File: config.mk
export PLATFORM = asap7
export DESIGN_NAME = decode_stage
export DESIGN_NICKNAME = d
export VERILOG_FILES = /design/src/rtl/decode_stage.sv
export SDC_FILE = /design/constraint.sdc
export NUM_CORES = 1
export LEC_CHECK = 0
export ABC_CLOCK_PERIOD_IN_PS = 236
export BUFFER_PORTS_ARGS = -buffer_cell BUFx2_ASAP7_75t_R
export CAP_MARGIN = 20
export CELL_PAD_IN_SITES_DETAIL_PLACEMENT = 1
export CELL_PAD_IN_SITES_GLOBAL_PLACEMENT = 1
export CORE_ASPECT_RATIO = 0.8
export CORE_MARGIN = 1
export CORE_UTILIZATION = 43
export CORNER = BC
export CTS_CLUSTER_DIAMETER = 15
export DETAILED_ROUTE_END_ITERATION = 16
export HOLD_SLACK_MARGIN = 6.0
export MAX_ROUTING_LAYER = M5
export PLACE_DENSITY_LB_ADDON = 0.15
export SLEW_MARGIN = 15
export SYNTH_ARGS = -nofsm -noshare
export SYNTH_HDL_FRONTEND = slang
export SYNTH_SLANG_ARGS = --single-unit
File: constraint.sdc
# times in ps, capacitances in fF
create_clock -name clk -period 236 [get_ports clk]
set_input_delay 11.8 -clock clk [delete_from_list [all_inputs] [get_ports clk]]
set_output_delay 11.8 -clock clk [all_outputs]
set_load 3 [all_outputs]
File: src/rtl/decode_stage.sv
// Decode stage: registers fetch output, cracks fields/strobes/immediate,
// and sequences LM/SM into one micro-op per selected register.
module decode_stage (
    input  logic        clk,
    input  logic        reset,
    input  logic [15:0] irf,
    input  logic [15:0] pc_fetch,
    input  logic        if_valid,
    input  logic        stall,
    input  logic        flush,
    output logic        fetch_hold,
    output logic        id_valid,
    output logic [15:0] id_pc,
    output logic [3:0]  id_opcode,
    output logic [2:0]  id_ra,
    output logic [2:0]  id_rb,
    output logic [2:0]  id_rc,
    output logic [15:0] id_imm,
    output logic        id_rf_we,
    output logic        id_mem_rd,
    output logic        id_mem_wr,
    output logic        id_illegal,
    output logic [2:0]  id_dest
);

    localparam logic [3:0] OP_ADD  = 4'b0000;
    localparam logic [3:0] OP_ADI  = 4'b0001;
    localparam logic [3:0] OP_NAND = 4'b0010;
    localparam logic [3:0] OP_LHI  = 4'b0011;
    localparam logic [3:0] OP_LW   = 4'b0100;
    localparam logic [3:0] OP_SW   = 4'b0101;
    localparam logic [3:0] OP_LM   = 4'b0110;
    localparam logic [3:0] OP_SM   = 4'b0111;
    localparam logic [3:0] OP_JAL  = 4'b1000;
    localparam logic [3:0] OP_JLR  = 4'b1001;
    localparam logic [3:0] OP_BEQ  = 4'b1100;

    typedef enum logic {IDLE, MULTI} state_t;

    state_t      state_q, state_d;
    logic [7:0]  mask_q, mask_d;
    logic [2:0]  cnt_q, cnt_d;
    logic [7:0]  src_mask, rest_mask;
    logic [2:0]  sel_idx;

    logic        fh_d, valid_d, we_d, rd_d, wr_d, ill_d;
    logic [15:0] pc_d, imm_d;
    logic [3:0]  opc_d;
    logic [2:0]  ra_d, rb_d, rc_d, dest_d;

    always_comb begin
        state_d  = state_q;
        mask_d   = mask_q;
        cnt_d    = cnt_q;
        valid_d  = id_valid;
        pc_d     = id_pc;
        opc_d    = id_opcode;
        ra_d     = id_ra;
        rb_d     = id_rb;
        rc_d     = id_rc;
        imm_d    = id_imm;
        we_d     = id_rf_we;
        rd_d     = id_mem_rd;
        wr_d     = id_mem_wr;
        ill_d    = id_illegal;
        dest_d   = id_dest;

        // Lowest set bit of the active mask picks the next LM/SM register
        src_mask  = (state_q == MULTI) ? mask_q : irf[7:0];
        sel_idx   = '0;
        for (int i = 7; i >= 0; i--) begin
            if (src_mask[i]) sel_idx = 3'(i);
        end
        rest_mask = src_mask & (src_mask - 8'd1);

        if (flush) begin
            state_d = IDLE;
            mask_d  = '0;
            cnt_d   = '0;
            valid_d = 1'b0;
            we_d    = 1'b0;
            rd_d    = 1'b0;
            wr_d    = 1'b0;
            ill_d   = 1'b0;
        end else if (stall) begin
            state_d = state_q;
        end else if (state_q == MULTI) begin
            valid_d = 1'b1;
            rc_d    = sel_idx;
            imm_d   = 16'(cnt_q);
            we_d    = (id_opcode == OP_LM);
            rd_d    = (id_opcode == OP_LM);
            wr_d    = (id_opcode == OP_SM);
            ill_d   = 1'b0;
            dest_d  = (id_opcode == OP_LM) ? sel_idx : 3'd0;
            mask_d  = rest_mask;
            cnt_d   = cnt_q + 3'd1;
            if (rest_mask == 8'd0) state_d = IDLE;
        end else if (if_valid) begin
            valid_d = 1'b1;
            pc_d    = pc_fetch;
            opc_d   = irf[15:12];
            ra_d    = irf[11:9];
            rb_d    = irf[8:6];
            rc_d    = irf[5:3];
            imm_d   = '0;
            we_d    = 1'b0;
            rd_d    = 1'b0;
            wr_d    = 1'b0;
            ill_d   = 1'b0;
            dest_d  = '0;
            unique case (irf[15:12])
                OP_ADD, OP_NAND: begin we_d = 1'b1; dest_d = irf[5:3]; end
                OP_ADI: begin
                    imm_d = {{10{irf[5]}}, irf[5:0]};
                    we_d  = 1'b1;
                    dest_d = irf[8:6];
                end
                OP_LHI: begin imm_d = {irf[8:0], 7'b0}; we_d = 1'b1; dest_d = irf[11:9]; end
                OP_LW: begin
                    imm_d  = {{10{irf[5]}}, irf[5:0]};
                    we_d   = 1'b1;
                    rd_d   = 1'b1;
                    dest_d = irf[11:9];
                end
                OP_SW: begin imm_d = {{10{irf[5]}}, irf[5:0]}; wr_d = 1'b1; end
                OP_BEQ: imm_d = {{10{irf[5]}}, irf[5:0]};
                OP_JAL: begin imm_d = {{7{irf[8]}}, irf[8:0]}; we_d = 1'b1; dest_d = irf[11:9]; end
                OP_JLR: begin we_d = 1'b1; dest_d = irf[11:9]; end
                OP_LM, OP_SM: begin
                    // Empty mask decodes as a NOP with every strobe low
                    if (irf[7:0] != 8'd0) begin
                        rc_d = sel_idx;
                        we_d = (irf[15:12] == OP_LM);
                        rd_d = (irf[15:12] == OP_LM);
                        wr_d = (irf[15:12] == OP_SM);
                        dest_d = (irf[15:12] == OP_LM) ? sel_idx : 3'd0;
                        if (rest_mask != 8'd0) begin
                            state_d = MULTI;
                            mask_d  = rest_mask;
                            cnt_d   = 3'd1;
                        end
                    end
                end
                default: ill_d = 1'b1;
            endcase
        end else begin
            valid_d = 1'b0;
            we_d    = 1'b0;
            rd_d    = 1'b0;
            wr_d    = 1'b0;
            ill_d   = 1'b0;
        end

        fh_d = (state_d == MULTI);
    end

    always_ff @(posedge clk or negedge reset) begin
        if (!reset) begin
            state_q    <= IDLE;
            mask_q     <= '0;
            cnt_q      <= '0;
            fetch_hold <= 1'b0;
            id_valid   <= 1'b0;
            id_pc      <= '0;
            id_opcode  <= '0;
            id_ra      <= '0;
            id_rb      <= '0;
            id_rc      <= '0;
            id_imm     <= '0;
            id_rf_we   <= 1'b0;
            id_mem_rd  <= 1'b0;
            id_mem_wr  <= 1'b0;
            id_illegal <= 1'b0;
            id_dest    <= '0;
        end else begin
            state_q    <= state_d;
            mask_q     <= mask_d;
            cnt_q      <= cnt_d;
            fetch_hold <= fh_d;
            id_valid   <= valid_d;
            id_pc      <= pc_d;
            id_opcode  <= opc_d;
            id_ra      <= ra_d;
            id_rb      <= rb_d;
            id_rc      <= rc_d;
            id_imm     <= imm_d;
            id_rf_we   <= we_d;
            id_mem_rd  <= rd_d;
            id_mem_wr  <= wr_d;
            id_illegal <= ill_d;
            id_dest    <= dest_d;
        end
    end

endmodule

## After elaboration in Yosys (flattened, before gate mapping)

Cells that the tools add are included.

- Bits in registers: 65
- Bits of input ports: 37
- Output and inout bits: 54
- Logic and storage cells: 122

- Add/sub/neg operators: 2
- Equal/unequal tests: 13
- Muxes and demuxes: 70
- Bitwise logic cells: 4
- Reductions and logical operators: 18

Operators by type and width:

| operator | count |
|---|---|
| two-way mux 3 bit | 24 |
| two-way mux 8 bit | 8 |
| one-hot mux 16 bit (3 select lines) | 1 |
| two-way mux 16 bit | 2 |
| two-way mux 1 bit | 31 |
| equality test 4 x 3 -> 1 bit (second input constant) | 6 |
| nonzero test 8 bit | 2 |
| equality test 4 bit (second input constant) | 3 |
| one-hot mux 3 bit (4 select lines) | 1 |
| nonzero test 3 bit | 4 |
| OR reduction 11 bit | 1 |
| AND 8 bit | 1 |
| equality test 4 x 2 -> 1 bit (second input constant) | 2 |
| logical NOT 8 bit | 1 |
| OR reduction 4 bit | 2 |
| subtractor 8 x 1 -> 8 bit (second input constant) | 1 |
| OR reduction 7 bit | 1 |
| one-hot mux 1 bit (2 select lines) | 3 |
| AND reduction 5 bit | 1 |
| equality test 4 x 1 -> 1 bit (second input constant) | 1 |
| logical NOT 4 bit | 1 |
| AND reduction 4 bit | 1 |
| OR reduction 2 bit | 2 |
| adder 3 x 1 -> 3 bit (second input constant) | 1 |
| 4 further kinds | 6 |

## Depth between registers and ports, before layout

Gate-level depths: netlist (run 1).

- Depth in word-level cells: 14
- Gate-level depth with buffers: 9

## Worst setup path before layout (run 1)

No wires, ideal clock.

- Path type: register to register
- Start: register state_q
- End: register mask_q[1]
- Library setup time: 14.8 ps
- Data arrival time: 211.4 ps
- Slack: 9.7 ps
- Cell stages (with the launch flop): 9
- Path buffers: 1
- Clock period less this slack: 226.3 ps
- Cell sequence: DFFASRHQNx1 > BUFx6f > AND2x4 > AO21x2 > AO221x1 > OA211x2 > OAI21x1 > AO32x2 > AO32x2

- Word-level cells in the longest chain between the ends: 10
- Elaborated cells between the ends (all ways): 16
- Classes of those cells: add/sub (1); mux (8); bitwise (1); reduce/logical (6)

Ends and longest elaborated chain:

| element | RTL line | text |
|---|---|---|
| from (decl) | 40 | `state_t state_q, state_d;` |
| from (signal assigned) | 177 | `state_q <= state_d;` |
| two-way mux 8 bit | 69 | `src_mask = (state_q == MULTI) ? mask_q : irf[7:0];` |
| subtractor 8 x 1 -> 8 bit | 74 | `rest_mask = src_mask & (src_mask - 8'd1);` |
| AND 8 bit | 74 |  |
| two-way mux 8 bit | 138 | `if (rest_mask != 8'd0) begin` |
| two-way mux 8 bit | 132 | `if (irf[7:0] != 8'd0) begin` |
| two-way mux 8 bit | 112 | `unique case (irf[15:12])` |
| two-way mux 8 bit | 99 | `end else if (if_valid) begin` |
| two-way mux 8 bit | 87 | `end else if (state_q == MULTI) begin` |
| two-way mux 8 bit | 85 | `end else if (stall) begin` |
| two-way mux 8 bit | 76 | `if (flush) begin` |
| to (signal assigned) | 178 | `mask_q <= mask_d;` |
| to (decl) | 41 | `logic [7:0] mask_q, mask_d;` |

Parallel ways exist; a longest one is shown, timed or not. The select of a mux whose other input is x is not followed.
A chain may end at the register's enable or synchronous reset.

## Worst setup path in the final report (run 1)

- Start: register state_q
- End: register cnt_q[1]

- Word-level cells in the longest chain between the ends: 6
- Elaborated cells between the ends (all ways): 12
- Classes of those cells: add/sub (1); mux (4); bitwise (1); reduce/logical (6)

Ends and longest elaborated chain:

| element | RTL line | text |
|---|---|---|
| two-way mux 8 bit | 69 |  |
| subtractor 8 x 1 -> 8 bit | 74 |  |
| AND 8 bit | 74 |  |
| nonzero test 8 bit | 138 |  |
| nonzero test 3 bit (no source line) | -- |  |
| AND reduction 5 bit (no source line) | -- |  |
| to (signal assigned) | 179 | `cnt_q <= cnt_d;` |
| to (decl) | 42 | `logic [2:0] cnt_q, cnt_d;` |

Parallel ways exist; a longest one is shown, timed or not. The select of a mux whose other input is x is not followed.

==> run metrics, run 1 <==
Slew Viols, Final=0; Tot Pwr=1190 uW; Clk pin slew, worst setup/hold paths=approximately 16 ps; Root Driver=BUFx4; routed wire length=1.47 mm; Worst path most repeated cell=BUFx6f; CP delay by family, top=simple AND/OR/NAND/NOR gates; top cells by area, synth=DFFASRHQNx1 (47%), AO21x1 (7.4%), INVx1 (6.1%); pre-CTS WS=-5.76 ps; status=complete, but fails checks; Setup Viol. Count Final=8; Seq/Total Area, Yosys=a little under half; worst path cell trace=BUFx6f, AND2x4, OR4x1, OR2x2, OA211x2, OAI21x1, NAND3x1, BUFx6f, AOI22x1; Setup TNS=-35.9 ps; layout net count=670; fin worst setup slack=-7.29 ps; Post-Syn Area=52.1 um^2; vias in the first global route=4589; fin crit share=103%; critical path required time=268 ps; Design Area, Final=72.6 um^2; f_max=4110 MHz; Final Hold Fails=0; xor/xnor share of the synthesized area=0%; Worst VDD drop=4.55 mV; Netlist cell types=40; adder-cell share of the synthesized area=0%; Post-CTS Setup Inserts=0; failing checks=setup timing; top-count cell post-synth=INVx1; Synth Area per Inst=roughly 0.14 um^2; Simple-Gate Fraction of Synth Area=17.5%; Placeable Area=119 um^2; Fillers=roughly 950; WHS=7.06 ps; worst-margin pin slew=119 ps; io pins=91; Die Y=roughly 12 um; wire per inst=a little over 2 um; fraction of the mapped netlist area in compound gates=26.6%; post-layout minimum cycle time=between 200 and 250 ps; Post-Synthesis Cells=roughly 380; CTS Buf Count=9; largest family of logic cells by synthesized area=compound AO/OA/AOI/OAI gates; area of the multi-input gates=around 23 um^2; clock buffer depth=2; Post-DP Area=roughly 64 um^2; Final Wtd Congestion=between 0.6 and 0.7; Die ar.=between 150 and 200 um^2; Critical Path Fanout Max=9; CTS tree=built; GR Util All Layers=14.2%; PwrDens=16400 nW/um^2; drt pass-1 iters=4; Initial Util=43.7%; Hold WC Path Type=input pin to register; first-pass GRT wire length=2.33 mm; prevailing post-synth register cell=DFFASRHQNx1; register area=between 20 and 25 um^2; Worst path slowest cell=DFFASRHQNx1; GR Overflow Total=0; critical path's largest stage delay=47 ps; DRC=0; antenna cell count=0; slew margin rel.=62.7%; Pleak=0.0357 uW; clk sinks=64; vias post-DR=4770; Commonest cells post-synth=INVx1 (73), DFFASRHQNx1 (64), AO21x1 (44); CP startpoint kind=register; Synth warnings=1; max cap viols=0; Via-to-Cell Ratio=between 6 and 7; Seq cells post-synth=64; Crit. End Element=register; row count=36; chip width=approximately 14 um; crit path DAT=275 ps; asr flop ratio synth=100%; largest net degree at the start of global routing=36; worst path bufs/invs=2; Synth-to-Final Area Change=39.4%; share of cells above drive strength 1=a little over two fifths; worst skew pair latency=47 ps; Worst Path Class, Setup=register to register; htree depth=3; antenna-violating nets left=0; Buffers on Ports=90; Layout Skew=3.10 ps; share of the synthesized area in the top cell type=between 40% and 50%; DRT iter0 DRCs=135; cell taking the most area after synthesis=DFFASRHQNx1; RSZ-0062 raised after global routing=true; DP HPWL=990 um
## final cells by class
| cell class | count | area share (%) |
|---|---|---|
| multi-input cells | 220 | 31.6 |
| clock inverters | 1 | 0.100 |
| inverters | 75 | 4.64 |
| repair buffers | 199 | 20.9 |
| well taps | 72 | 2.89 |
| flip-flops and latches | 64 | 33.4 |
| tie cells | 64 | 3.85 |
| clock buffers | 14 | 2.57 |
## through the flow
step / instances / utilization, %
after floorplan: 441 / -
after global placement: 604 / 53.8
after detailed placement: 604 / 53.8
after CTS: 708 / 60.9
after global routing: 709 / 61.0
final: 709 / 61.0
## per-layer routing
layer | wire [um] | share of wire, % | global-route usage, % | vias up
M3 | 703 | 48 | 22.1 | 330
M5 | 66 | 4.5 | 3.40 | 0
M1 | - | - | - | 1750
M6 | 0 | 0 | - | 0
M4 | 144 | 9.8 | 3.30 | 62
M2 | 554 | 38 | 24.4 | 2628
M7 | 0 | 0 | - | -
## power by group
part / internal, uW / leakage, uW / switching, uW
Clock: 202 / 0.00161 / 148
Sequential: 388 / 0.00710 / 39.5
Combinational: 201 / 0.0270 / 209
Total: 791 / 0.0357 / 397
## final timing paths
path	startpoint	to	slack, ps	cells after the start
max	state_q	cnt_q[1]	-7	9
min	irf[8]	id_rb[2]	7	4
max reg2reg	state_q	cnt_q[1]	-7	9
min reg2reg	cnt_q[2]	cnt_q[2]	41	1
max in group asynchronous	reset	id_imm[2]	175	5
min in group asynchronous	reset	id_illegal	11	5
## logic make-up after synthesis
family                 after synthesis
AO/OA/AOI/OAI                      123
AND/OR/NAND/NOR                     97
buffers and inverters               93
flip-flops                          64
other                                1
## flip-flops by register name, indices dropped and copies added (netlist names)
signal      flops
id_pc          16
id_rb           3
state_q         1
id_ra           3
id_opcode       4
id_valid        1
id_rc           3
id_mem_wr       1
id_imm         16
cnt_q           3
mask_q          7
id_rf_we        1
id_dest         3
id_illegal      1
id_mem_rd       1
## cells in the final DEF (no fill, tap or decap), types with 6 or more instances in the layout
cell type / count
BUFx3: 12
TIEHIx1: 64
BUFx4: 9
NOR2x1: 36
DFFASRHQNx1: 64
BUFx6f: 7
AND2x2: 13
BUFx2: 181
AND3x1: 10
INVx1: 73
OR3x1: 6
OA21x2: 19
AO221x1: 16
AO32x1: 18
AO21x1: 44
OR2x2: 8
## tightest hold or removal path: cells and delay by family
family,cells,cell delay [ps]
buffers and inverters,3,39
AO/OA/AOI/OAI,1,15
## repair_timing
action / CTS / global route
gates cloned: 0 / 0
gates resized for setup: 2 / 0
hold buffers: 89 / 1
hold endpoints to repair: 85 / 1
endpoints found under the setup margin: 9 / 10
pin swaps: 5 / 0
Note: power is estimated with default switching activity, not from simulation.
==> run 2: changes to the inputs <==
--- a/config.mk
+++ b/config.mk
@@ -5,6 +5,7 @@
 export SDC_FILE = /design/constraint.sdc
 export NUM_CORES = 1
 export LEC_CHECK = 0
+export ABC_AREA = 1
 export ABC_CLOCK_PERIOD_IN_PS = 236
 export BUFFER_PORTS_ARGS = -buffer_cell BUFx2_ASAP7_75t_R
 export CAP_MARGIN = 20
@@ -16,6 +17,7 @@
 export CORNER = BC
 export CTS_CLUSTER_DIAMETER = 15
 export DETAILED_ROUTE_END_ITERATION = 16
+export GPL_TIMING_DRIVEN = 0
 export HOLD_SLACK_MARGIN = 6.0
 export MAX_ROUTING_LAYER = M5
 export PLACE_DENSITY_LB_ADDON = 0.15
==> run metrics, run 2 <==
Synth-to-Final Area Change=36.5%; vias in the first global route=4604; CP startpoint kind=register; clock buffer depth=2; GR Util All Layers=13.6%; Clk pin slew, worst setup/hold paths=16 ps; leading cell types in the layout, fill and taps excluded=BUFx2 (171), INVx1 (94), DFFASRHQNx1 (64), TIEHIx1 (64), AO21x1 (51); worst skew pair latency=around 48 ps; Regs by FF count=id_imm x16, id_pc x16, mask_q x7; DP HPWL=1.05 mm; vias post-DR=4713; io pins=91; fin worst setup slack=-13.2 ps; Root Driver=BUFx4; Pleak=0.0374 uW; Worst Path Class, Setup=register to register; Net Sw Power=390 uW; prevailing post-synth register cell=DFFASRHQNx1; routed wire length=1.50 mm; Die ar.=178 um^2; cell taking the most area after synthesis=DFFASRHQNx1; part of the power in registers=35.5%; fin crit share=106%; chip width=14.7 um; worst-margin pin slew=between 200 and 250 ps; Seq/Total Area, Yosys=44.0%; Setup Viol. Count Final=10; CTS Buf Count=9; global route hottest layer=M2; combinational power share=33.7%; critical path required time=about 270 ps; Worst path slowest cell=DFFASRHQNx1; Fillers=a little over 1000; fin util=between 50% and 60%; GR Util M2=23.6%; commonest non-fill, non-tap cell in the layout=BUFx2; asr flop ratio synth=100%; switching share of power=34.5%; Final Wtd Congestion=0.606; Layout Skew=2.90 ps; largest net degree at the start of global routing=65; Crit. End Element=register; Final Hold Fails=0; Post-Synthesis Cells=428; DRC=0; failing checks=setup timing; Commonest cells post-synth=INVx1 (96), DFFASRHQNx1 (64), AO21x1 (51); share of cells above drive strength 1=a little over a third; f_max=4010 MHz; RSZ-0062 raised after global routing=true; Seq cells post-synth=64; antenna-violating nets left=0; GR Util M3=20.6%; Die Y=about 12 um; top-count cell post-synth=INVx1; Tot Pwr=1130 uW; Critical Path Fanout Max=7; GR M4 Demand/Resource=4.42%; status=complete, but fails checks; worst path cell trace=BUFx6f, BUFx12f, NOR2x2, NOR2x2, NAND2x2, NOR2x2, INVx1, OAI21x1, NAND2x1, OAI21x1, AOI21x1, BUFx6f, NAND2x1, NAND2x1; Clk pwr share=a little under a third; first-pass GRT wire length=~2.3 mm; top cells by area, synth=DFFASRHQNx1 (44%), AO21x1 (8.1%), INVx1 (7.6%); Post-Syn Area=55.2 um^2; antenna cell count=0; slew margin rel.=28.9%; DRT iter0 DRCs=99; CTS tree=built; Netlist cell types=31; Design Area, Final=75.3 um^2; Hold WC Path Type=input pin to register; wire per inst=1.99 um; Initial Util=43.7%; clk sinks=64; Synth Area per Inst=0.129 um^2; worst path bufs/invs=4; row count=37; Synth warnings=1; WHS=7.15 ps; drt pass-1 iters=4; share of the synthesized area in the top cell type=44.0%; Post-DP Area=66.4 um^2; critical path's largest stage delay=44 ps; layout net count=714; Buffers on Ports=87; Placeable Area=126 um^2; htree depth=3; max cap viols=0; PwrDens=15000 nW/um^2; Via-to-Cell Ratio=6.24; GR Overflow Total=0; Slew Viols, Final=0; Worst VDD drop=4.72 mV; CP delay by family, top=simple AND/OR/NAND/NOR gates; post-layout minimum cycle time=249 ps; Int Power=741 uW; crit path DAT=283 ps
==> run 2: cell count changes in the layout (fill, tap and decap cells not counted), moves of 12 or more <==
cell,delta
AND3x1,+26
AO32x1,-12
AOI21x1,+14
INVx1,+21
NAND2x1,+42
NOR2x1,-15
OA21x2,-12
==> run 2: layout make-up <==
type	instances	area (um^2)	share of cell area, %
clock inverters	1	0.0729	0.0968
plain buffers	16	1.49	1.97
well taps	74	2.16	2.86
multi-input cells	249	25.2	33.4
repair buffers	175	13.1	17.4
clock buffers	14	1.87	2.48
flip-flops and latches	64	24.3	32.2
inverters	98	4.39	5.83
tie cells	64	2.80	3.72
==> run 2: path summary, 6_finish.rpt <==
kind,startpoint,to,slack (ps),cells past startpoint
min reg2reg,id_dest[2],id_dest[2],42,1
max in group asynchronous,reset,mask_q[6],172,2
min in group asynchronous,reset,id_pc[13],14,2
max,state_q,mask_q[2],-13,14
min,irf[14],id_opcode[2],7,4
max reg2reg,state_q,mask_q[2],-13,14
==> run 2: cell families (layout without fill, tap and decap cells) <==
logic type | after synthesis | after routing | synth area share [%]
compound gates | 113 | 113 | 21.9
buf+inv | 114 | 304 | 10.5
flops | 64 | 64 | 44.0
other cells | 1 | 64 | 0.0793
simple gates | 136 | 136 | 23.5
==> run 2: worst reg2reg max path, stage delays in order (launching register included) <==
cell and delay, ps:
DFFASRHQNx1 44, BUFx6f 20, BUFx12f 18, NOR2x2 10
NOR2x2 12, NAND2x2 14, NOR2x2 16, INVx1 16
OAI21x1 10, NAND2x1 13, OAI21x1 13, AOI21x1 13
BUFx6f 17, NAND2x1 11, NAND2x1 8
==> run 2: routing by layer <==
layer	share of wire (%)	vias to the layer above	routed length, um
M1	-	1809	-
M2	39	2588	579
M3	48	266	719
M4	11	50	159
M5	2.9	0	44
M6	0	0	0
M7	0	-	0
==> run 2: metrics by stage <==
step	TNS, ps	std cells	worst slack (ps)
after detailed placement	-512	652	-20.2
after floorplan	0	491	1.19
final	-100	755	-13.2
after CTS	-42.4	747	-6.26
after global placement	-469	652	-17.1
after global routing	-178	755	-21.0
==> run 2: what timing repair did <==
item,4_1_cts,5_1_grt
hold endpoints to repair,51,5
pin swaps,9,6
gates resized for setup,6,2
hold buffers,70,3
gates cloned,1,1
setup buffers,9,4
setup endpoints to repair,29,29
==> run 2: power groups by stage <==
| stage | sequential (uW) | clock (uW) | combinational, uW |
|---|---|---|---|
| 2_1_floorplan | 405 | 0 | 232 |
| 3_3_place_gp | 408 | 0 | 337 |
| 3_5_place_dp | 410 | 0 | 340 |
| 4_1_cts | 402 | 354 | 374 |
| 5_1_grt | 404 | 365 | 400 |
| 6_report | 402 | 348 | 381 |
